===== src/rtl/fifo_unpacker_pkg.sv =====
// Shared definitions for the FIFO word-to-byte unpacker: state encoding and
// word/byte geometry.
package fifo_unpacker_pkg;

  typedef enum logic [1:0] {
    ST_IDLE = 2'b00,
    ST_SEND = 2'b01
  } state_t;

  localparam int WORD_BYTES = 8;
  localparam int BYTE_W     = 8;
  localparam int WORD_W     = WORD_BYTES * BYTE_W;

endpackage


===== src/rtl/fifo_unpacker_cnt.sv =====
// Byte-position counter for the unpacker. It flags the last byte of a word
// so the FSM can decide between reload and return-to-idle.
module unpack_cnt (
  input  logic       clk,
  input  logic       rst,
  input  logic       inc,
  input  logic       clr,
  output logic [2:0] cnt,
  output logic       last
);

  always_ff @(posedge clk or posedge rst) begin
    if (rst) begin
      cnt <= 3'd0;
    end else if (clr) begin
      cnt <= 3'd0;
    end else if (inc) begin
      cnt <= cnt + 3'd1;
    end
  end

  assign last = (cnt == 3'd7);

endmodule


===== src/rtl/fifo_unpacker.sv =====
// Pops 64-bit words from a FIFO head and streams them out as bytes. The next
// word is popped during the last-byte transfer so words run back-to-back.
module fifo_unpacker
  import fifo_unpacker_pkg::*;
#(
  parameter bit MSB_FIRST = 1'b0
) (
  input  logic              clk,
  input  logic              rst,
  input  logic [WORD_W-1:0] fifo_data,
  input  logic              fifo_empty,
  input  logic              fifo_full,
  output logic              fifo_pop,
  output logic [BYTE_W-1:0] byte_out,
  output logic              byte_valid,
  input  logic              byte_ready,
  output logic              busy,
  output logic [15:0]       words_done,
  output logic              err
);

  // Byte stream handshake: a byte moves when byte_valid and byte_ready are both
  // high on a rising edge; byte_out is held unchanged while byte_ready is low.
  state_t              state, next_state;
  logic [WORD_W-1:0]   shreg;
  logic [2:0]          bcnt;
  logic                bcnt_last;
  logic                pop_req, load, shift, cnt_inc, cnt_clr, done_inc, illegal;

  unpack_cnt u_cnt (
    .clk  (clk),
    .rst  (rst),
    .inc  (cnt_inc),
    .clr  (cnt_clr),
    .cnt  (bcnt),
    .last (bcnt_last)
  );

  always_ff @(posedge clk or posedge rst) begin
    if (rst) begin
      state <= ST_IDLE;
    end else begin
      state <= next_state;
    end
  end

  always_comb begin
    next_state = state;
    pop_req    = 1'b0;
    load       = 1'b0;
    shift      = 1'b0;
    cnt_inc    = 1'b0;
    cnt_clr    = 1'b0;
    done_inc   = 1'b0;
    illegal    = 1'b0;
    case (state)
      ST_IDLE: begin
        if (!fifo_empty) begin
          pop_req    = 1'b1;
          load       = 1'b1;
          cnt_clr    = 1'b1;
          next_state = ST_SEND;
        end
      end
      ST_SEND: begin
        if (byte_ready) begin
          if (!bcnt_last) begin
            shift   = 1'b1;
            cnt_inc = 1'b1;
          end else begin
            done_inc = 1'b1;
            if (!fifo_empty) begin
              pop_req = 1'b1;
              load    = 1'b1;
              cnt_clr = 1'b1;
            end else begin
              next_state = ST_IDLE;
            end
          end
        end
      end
      default: begin
        illegal    = 1'b1;
        next_state = ST_IDLE;
      end
    endcase
  end

  // Reset overrides the pop strobe so the FIFO is not drained while held in reset.
  assign fifo_pop = pop_req & ~rst;

  always_ff @(posedge clk or posedge rst) begin
    if (rst) begin
      shreg <= '0;
    end else if (load) begin
      shreg <= fifo_data;
    end else if (shift) begin
      if (MSB_FIRST) begin
        shreg <= {shreg[WORD_W-BYTE_W-1:0], {BYTE_W{1'b0}}};
      end else begin
        shreg <= {{BYTE_W{1'b0}}, shreg[WORD_W-1:BYTE_W]};
      end
    end
  end

  always_ff @(posedge clk or posedge rst) begin
    if (rst) begin
      words_done <= 16'd0;
      err        <= 1'b0;
    end else begin
      if (done_inc) begin
        words_done <= words_done + 16'd1;
      end
      if (illegal || (fifo_empty && fifo_full)) begin
        err <= 1'b1;
      end
    end
  end

  assign byte_valid = (state == ST_SEND);
  assign busy       = (state == ST_SEND);
  assign byte_out   = MSB_FIRST ? shreg[WORD_W-1 -: BYTE_W] : shreg[BYTE_W-1:0];

endmodule


===== config.mk =====
export PLATFORM = ihp-sg13g2
export DESIGN_NAME = fifo_unpacker
export DESIGN_NICKNAME = d
export VERILOG_FILES = /design/src/rtl/fifo_unpacker_pkg.sv /design/src/rtl/fifo_unpacker_cnt.sv /design/src/rtl/fifo_unpacker.sv
export SDC_FILE = /design/constraint.sdc
export NUM_CORES = 1
export LEC_CHECK = 0
export ABC_AREA = 1
export ABC_CLOCK_PERIOD_IN_PS = 1900
export CAP_MARGIN = 10
export CORE_ASPECT_RATIO = 1.75
export CORE_MARGIN = 22
export CORE_UTILIZATION = 55
export DETAILED_ROUTE_END_ITERATION = 7
export DONT_BUFFER_PORTS = 1
export PLACE_DENSITY = 0.77
export SYNTH_ARGS = -nofsm -noshare
export SYNTH_HDL_FRONTEND = slang
export SYNTH_SLANG_ARGS = --single-unit

===== constraint.sdc =====
create_clock -name clk -period 1.9 [get_ports clk]
set_clock_uncertainty 0.15 [all_clocks]
set_input_delay 0.095 -clock clk [delete_from_list [all_inputs] [get_ports clk]]
set_output_delay 0.095 -clock clk [all_outputs]
set_load 0.02 [all_outputs]

# Word level (Yosys, flattened, before mapping)

Index checks and enable logic that the tools add are counted.

Register bits: 86
Input bits: 69
Output and inout bits: 28
Word-level logic and storage cells: 41

$add $sub $neg: 2
Equal/unequal tests: 6
Multiplexer cells: 20
Bitwise logic cells: 2
Reduce and logical (&&, ||, !) cells: 6

Operators by type and width:

| operator              | count |
|---|---|
| $mux 64               | 2 |
| $add 16x1->16 const B | 1 |
| $mux 1                | 10 |
| $mux 2                | 4 |
| $mux 3                | 2 |
| $ne 2x2->1 const B    | 3 |
| $pmux 2 s2            | 1 |
| $reduce_and 4->1      | 1 |
| $add 3x1->3 const B   | 1 |
| $eq 3x3->1 const B    | 1 |
| $eq 2x1->1 const B    | 1 |
| $logic_not 2->1       | 1 |
| $ne 2x1->1 const B    | 1 |
| $pmux 1 s2            | 1 |
| $reduce_bool 2->1     | 1 |
| $reduce_or 2->1       | 1 |
| $and 1x1->1           | 1 |
| $logic_and 1x1->1     | 1 |
| $logic_or 1x1->1      | 1 |
| $not 1->1             | 1 |

# Longest topological paths before layout

Gate-level depths: netlist of the first run.

Depth in word-level cells: 6
Mapped depth: 9
Gate-level depth less buffers: 9

# Modules after synthesis

Synthesis of the first run repeated with hierarchy kept, for this count alone.

Cell total of the unflattened synthesis: 387
Area, all modules: 6805.5 um2

By module, submodules not included:

| module        | instances | cells each | area each (um2) | sequential area each (um2) |
|---|---|---|---|---|
| fifo_unpacker | 1         | 369        | 6538.8          | 4017.1 |
| unpack_cnt    | 1         | 18         | 266.7           | 147.0 |

# Worst setup path after synthesis of the first run

Ideal clock, no wire load.

Path kind: reg-to-reg
Start point: reg words_done[0]
End point: reg words_done[15]
Arrival time: 1.112 ns
Required time: 1.631 ns
Slack: 0.519 ns
Cell stages (with the launch flop): 9
Period minus slack after synthesis: 1.381 ns
Cell sequence: dfrbpq_1 > nand2_2 > nor2_2 > nand4_1 > nor3_2 > nand3_1 > nor3_2 > nand3_1 > nand2_1

Longest elaborated chain between the ends: 1

Ends and longest elaborated chain:

| element                | line                 | source |
|---|---|---|
| from (decl)            | fifo_unpacker.sv:18  | `output logic [15:0] words_done,` |
| from (signal assigned) | fifo_unpacker.sv:112 | `words_done <= words_done + 16'd1;` |
| $add 16x1->16          | fifo_unpacker.sv:112 |  |

Every way passes these cells.
A chain may end at the register's enable or synchronous reset.

# Worst setup path in the final report of the first run

Same ends and word-level chain as after synthesis.

==> results.json, run 1 <==
{
  "status": "finished, violations left",
  "violations": "fanout limit",
  "reg2regPathDepth": 9,
  "combPwrFrac": 0.162,
  "max-slew-margin-rel": 0.9022,
  "htreeDepth": 4,
  "finish.instance_area_um2": 8707,
  "synthesis.nets": 446,
  "drv_fanout": 1,
  "startpoint_type": "flop",
  "ir_drop_mv": 6.583,
  "top_layer": "Metal4",
  "post-route-util": 0.7342,
  "clock-sinks": 85,
  "grt_pass1_wl_um": 22300,
  "ctsResizeCount": 0,
  "firstDrtPassIters": 4,
  "crit_type": "flop to flop",
  "rsz0062_at_grt": "false",
  "cts_buffer_depth": 2,
  "nNetsFinal": 552,
  "period_share": 0.8416,
  "layout_min_cycle_time_ns": 1.599,
  "synthCells": 377,
  "final_layout_size_suffix_gt1_frac": 0.05894,
  "report.final.slew_viol_count": 0,
  "via_per_inst": 6.285,
  "p_int_mw": 4.998,
  "io_pins": 97,
  "cts.reportedPaths.clkPinSlew_ns": 0.03,
  "diodes": 0,
  "wl_um": 14750,
  "swShare": 0.2319,
  "wl_per_cell_um": 29.99,
  "grt_max_degree": 17,
  "worstPathArrival_ns": 1.63,
  "track_usage": 0.08641,
  "hold-path-cell-count": 5,
  "antenna_found_initial": 0,
  "cp.required_ns": 1.93,
  "dieArea_um2": 24060,
  "die_y_um": 189.4,
  "clock_power_share": 0.283,
  "p_leak_nw": 281.3,
  "r2r-start": "words_done[0]",
  "synth-seq-area-share": 0.6272,
  "timing.hold.ws_ns": 0.02578,
  "ys_warn_count": 1,
  "rows": 38,
  "cap_violations": 0,
  "tapCellCount": 0,
  "hp-start": "byte_ready",
  "endpoint_kind": "flop",
  "core-area_um2": 11860,
  "synth_cell_type_count": 20,
  "seqPwrFrac": 0.555,
  "r2r-end": "words_done[15]",
  "hold-path-endpoint": "u_cnt.cnt[1]",
  "syn_area_um2": 6641,
  "finalHoldViolCount": 0,
  "syn-mean-instance-area_um2": 17.61,
  "power_density_nw_per_um2": 747.3,
  "drc": 0,
  "start_util": 0.5600,
  "setup_violations": 0,
  "wl_metal3_um": 5505,
  "place_area_um2": 6788,
  "metal4_wirelength_um": 661,
  "rrSetupSlack_ns": 0.30,
  "drtAntennaViolNets": 0,
  "min_path_type": "input pin to flop",
  "die_x_um": 127.1,
  "cp_max_fo": 5,
  "tritoncts": "done",
  "worst_pin_slew_ns": 0.2453,
  "synth_seq_cells": 85,
  "num_vias": 3092,
  "hpwl_um": 9686,
  "numPortBuffers": 0,
  "grt_overflow": 0,
  "cts-root-buf": "buf_8",
  "clk_latency_ns": 0.30,
  "tritoncts.num_buffers": 17,
  "final.setup.tns_ns": 0,
  "switchingPower_mw": 1.509,
  "place.gp.congestion": 0.5363,
  "max_freq_mhz": 625.4,
  "wl_metal2_um": 8586,
  "drt_iter0_drc": 239,
  "area_growth_pct": 31.12,
  "grt_pass1_vias": 3120
}
## power groups by stage
stage | Clock, mW | Sequential, mW | Combinational (mW)
finish | 1.84 | 3.61 | 1.05
global route | 1.92 | 3.65 | 1.17
CTS | 1.86 | 3.61 | 1.01
detailed placement | 0 | 3.63 | 0.895
global placement | 0 | 3.61 | 0.868
floorplan | 0 | 3.49 | 0.752
## synthesized netlist by cell type
| cell type | n | area [um^2] |
|---|---|---|
| dfrbpq_1 | 85 | 4164 |
| inv_1 | 76 | 413.7 |
| o21ai_1 | 66 | 598.8 |
| a22oi_1 | 56 | 607.5 |
| buf_1 | 28 | 203.2 |
| nand2_1 | 18 | 130.6 |
| nor2_1 | 9 | 65.32 |
| xnor2_1 | 9 | 130.6 |
| nor2b_1 | 6 | 54.43 |
| nand3_1 | 4 | 36.29 |
| xor2_1 | 4 | 58.06 |
| a21oi_1 | 3 | 27.22 |
| nand2_2 | 3 | 32.66 |
| nor3_1 | 3 | 27.22 |
| nor3_2 | 2 | 32.66 |
| a21o_1 | 1 | 12.70 |
| and3_1 | 1 | 12.70 |
| buf_2 | 1 | 9.072 |
| nand4_1 | 1 | 10.89 |
| nor2_2 | 1 | 10.89 |
## state kept, by name (all words and copies together) (netlist names)
register / cells
err: 1
shreg: 64
state: 1
u_cnt.cnt: 3
words_done: 16
## stage by stage
stage          power [mW]  std cells  setup slack [ns]
6_report            6.507        492            0.3010
5_1_grt             6.750        492            0.1693
4_1_cts             6.476        492            0.2880
3_5_place_dp        4.530        396            0.3015
3_3_place_gp        4.479        396            0.3434
2_1_floorplan       4.246        377            0.5190
## final cells by class
type	count	area (um^2)
Clock buffer	17	749.3
Sequential cell	85	4164
Clock inverter	11	59.88
Inverter	76	415.5
Timing Repair Buffer	116	1468
Fill cell	455	3152
Multi-Input combinational cell	187	1851
## how the worst max path moves through the flow
stage	start	end	slack (ns)	depth (start not counted)
CTS	words_done[0]	words_done[15]	0.29	9
global route	words_done[0]	words_done[15]	0.17	8
global placement	words_done[0]	words_done[15]	0.34	9
finish	words_done[0]	words_done[15]	0.30	9
floorplan	words_done[0]	words_done[15]	0.52	8
detailed placement	words_done[0]	words_done[15]	0.30	9
## cell usage in the layout (no fill, tap or decap)
master | netlist | layout
o21ai_1 | 66 | 66
buf_1 | 28 | 43
inv_1 | 76 | 86
and3_1 | 1 | 1
a22oi_1 | 56 | 56
nand2_2 | 3 | 3
buf_16 | 0 | 16
nor3_2 | 2 | 2
nand4_1 | 1 | 1
a21o_1 | 1 | 1
nor3_1 | 3 | 3
nand3_1 | 4 | 4
buf_8 | 0 | 1
dlygate4sd3_1 | 0 | 68
xnor2_1 | 9 | 9
nand2_1 | 18 | 18
a21oi_1 | 3 | 3
xor2_1 | 4 | 4
dfrbpq_1 | 85 | 85
nor2_1 | 9 | 9
nor2_2 | 1 | 1
nor2b_1 | 6 | 6
inv_2 | 0 | 1
buf_2 | 1 | 5
## critical path, stage by stage (launching register included)
cell and delay [ns]:
dfrbpq_1 0.29, nand2_2 0.08, nor2_2 0.10, nand4_1 0.18, nor3_2 0.15, nand3_1 0.22, nor2_1 0.13, nand3_1 0.10
nand2_1 0.05, nand2_1 0.05
## kinds of logic after synthesis
| logic type | after synthesis | synth area share |
|---|---|---|
| compound gates | 126 | 0.1877 |
| buf+inv | 105 | 0.09429 |
| flops | 85 | 0.6272 |
| simple gates | 48 | 0.06231 |
| xor+xnor | 13 | 0.02842 |
## layer usage
| layer | vias to the layer above | GRT usage |
|---|---|---|
| Metal1 | 1540 | - |
| Metal2 | 1441 | 0.2532 |
| Metal3 | 111 | 0.1080 |
| Metal4 | 0 | 0.001546 |
| Metal5 | - | 0 |
## repair_timing
item | in CTS | in global routing
setup buffers | 0 | 0
endpoints found under the hold margin | 79 | 0
hold buffers | 68 | 0
Power figures use the tool's default switching activity.
==> inputs of run 2 (changes only) <==
--- a/config.mk
+++ b/config.mk
@@ -6,14 +6,14 @@
 export NUM_CORES = 1
 export LEC_CHECK = 0
 export ABC_AREA = 1
-export ABC_CLOCK_PERIOD_IN_PS = 1900
+export ABC_CLOCK_PERIOD_IN_PS = 1700
 export CAP_MARGIN = 10
 export CORE_ASPECT_RATIO = 1.75
 export CORE_MARGIN = 22
 export CORE_UTILIZATION = 55
 export DETAILED_ROUTE_END_ITERATION = 7
 export DONT_BUFFER_PORTS = 1
-export PLACE_DENSITY = 0.77
+export PLACE_DENSITY = 0.74
 export SYNTH_ARGS = -nofsm -noshare
 export SYNTH_HDL_FRONTEND = slang
 export SYNTH_SLANG_ARGS = --single-unit
==> constraint.sdc (replaced) <==
create_clock -name clk -period 1.7 [get_ports clk]
set_clock_uncertainty 0.15 [all_clocks]
set_input_delay 0.085 -clock clk [delete_from_list [all_inputs] [get_ports clk]]
set_output_delay 0.085 -clock clk [all_outputs]
set_load 0.02 [all_outputs]
==> run 2 against run 1 <==
- the flow still finishes with violations (fanout limit)
- cell count up 1.2%
- hold slack better by 0.061 ns
- routed wire length down 1.4%
- sequential share of layout area down 0.41 points
- clock power up 11%
- critical endpoint is now shreg[23]
- sequential power up 10%
- clock-buffer cell count unchanged
- register-to-register slack worse by 0.12 ns
- critical path type unchanged
- critical path depth down 1
==> results.json, run 2 (synthesis results as in run 1) <==
{
  "drv_fanout": 1,
  "rsz0062_at_grt": "false",
  "power_density_nw_per_um2": 833.2,
  "grt_pass1_vias": 3143,
  "ir_drop_mv": 6.938,
  "antenna_found_initial": 0,
  "wl_metal2_um": 8339,
  "drt_iter0_drc": 283,
  "slowest_delay_ns": 0.27,
  "final_layout_size_suffix_gt1_frac": 0.06024,
  "tritoncts": "done",
  "cp.required_ns": 1.70,
  "tapCellCount": 0,
  "die_x_um": 127.1,
  "finalWorstSetupSlack_ns": 0.1805,
  "status": "finished, violations left",
  "crit_type": "flop to flop",
  "p_leak_nw": 275.1,
  "cts.reportedPaths.clkPinSlew_ns": 0.03,
  "max_freq_mhz": 658.1,
  "diodes": 0,
  "min_path_type": "input pin to output pin",
  "numPortBuffers": 0,
  "io_pins": 97,
  "grt_pass1_wl_um": 22090,
  "cts_buffer_depth": 2,
  "core-area_um2": 11860,
  "nNetsFinal": 558,
  "drc": 0,
  "top_layer": "Metal4",
  "rows": 38,
  "finalHoldViolCount": 0,
  "area_growth_pct": 32.27,
  "drtAntennaViolNets": 0,
  "slowest_stage": "nand2_1",
  "start_util": 0.5600,
  "tritoncts.num_buffers": 17,
  "startpoint_type": "flop",
  "cts_setup_buffers": 0,
  "wl_metal3_um": 5731,
  "grt_max_degree": 17,
  "worstPathArrival_ns": 1.52,
  "max-slew-margin-rel": 0.8816,
  "violations": "fanout limit",
  "dieArea_um2": 24060,
  "wl_per_cell_um": 29.20,
  "cap_violations": 0,
  "hold-path-cell-count": 1,
  "clock-sinks": 85,
  "setup_violations": 0,
  "num_vias": 3073,
  "final_common_cell": "inv_1",
  "metal4_wirelength_um": 469,
  "post-place-ws_ns": 0.2012,
  "hpwl_um": 9987,
  "grt_overflow": 0,
  "die_y_um": 189.4,
  "via_per_inst": 6.171,
  "regMostFlops": "shreg",
  "crit_chain": "and3_1, a21oi_1, nor2_1, inv_1, nand2_1, buf_8, buf_1, o21ai_1",
  "endpoint_kind": "flop",
  "period_share": 0.8938,
  "place.gp.congestion": 0.5409,
  "final.setup.tns_ns": 0,
  "worst_pin_slew_ns": 0.2968,
  "wl_um": 14540,
  "report.final.slew_viol_count": 0,
  "reg_top3": "shreg (64), words_done (16), u_cnt.cnt (3)",
  "clk_latency_ns": 0.29,
  "track_usage": 0.08497,
  "cp_max_fo": 8,
  "layout_min_cycle_time_ns": 1.519,
  "htreeDepth": 4,
  "cts-root-buf": "buf_8",
  "firstDrtPassIters": 4,
  "largest_reg_flops": 64,
  "layout_common_cells": "inv_1, dfrbpq_1, dlygate4sd3_1",
  "reg2regPathDepth": 8
}
-- run 2: per-layer routing --
metal,global-route usage,up-vias
Metal4,0.001739,0
Metal3,0.1150,83
Metal1,-,1562
Metal5,0,-
Metal2,0.2373,1428
-- run 2: final cells by class --
class | count | area [um^2]
multi-input cells | 187 | 1851
fillers | 465 | 3075
clock buffers | 17 | 749.3
clock inverters | 11 | 59.88
flip-flops and latches | 85 | 4164
repair buffers | 122 | 1544
inverters | 76 | 415.5
-- run 2: per-stage QoR --
stage	instance area, um^2	instances	power, mW	hold WS (ns)	utilization
6_report	8784	498	7.318	0.08636	0.7407
5_1_grt	8784	498	7.605	0.09085	0.7407
4_1_cts	8784	498	7.291	0.09070	0.7407
3_5_place_dp	6864	402	5.129	0.006112	0.5788
3_3_place_gp	6864	402	5.066	0.01106	0.5788
2_1_floorplan	6643	377	4.745	0.0003589	-
-- run 2: power breakdown --
part	switching [mW]	internal [mW]	total (mW)
clock	0.621	1.43	2.05
combinational	0.772	0.523	1.30
sequential	0.293	3.68	3.98
total	1.69	5.63	7.32
-- run 2: worst paths after layout --
check / from / to / slack [ns]
max reg2reg: u_cnt.cnt[0] / shreg[23] / 0.18
min: rst / fifo_pop / 0.09
min in group asynchronous: rst / shreg[35] / 0.22
max: u_cnt.cnt[0] / shreg[23] / 0.18
max in group asynchronous: rst / u_cnt.cnt[1] / 0.65
min reg2reg: shreg[27] / shreg[27] / 0.15
-- run 2: worst max-delay path, delay by kind of cell, from the launching register on --
family	cells	cell delay [ns]
and+or+nand+nor	3	0.43
buffers and inverters	3	0.40
AOI/OAI and AO/OA	2	0.21
DFF	1	0.18
-- run 2: repair_timing --
action	4_1_cts	5_1_grt
hold buffers	68	0
resized for setup	0	0
endpoints found under the hold margin	80	0
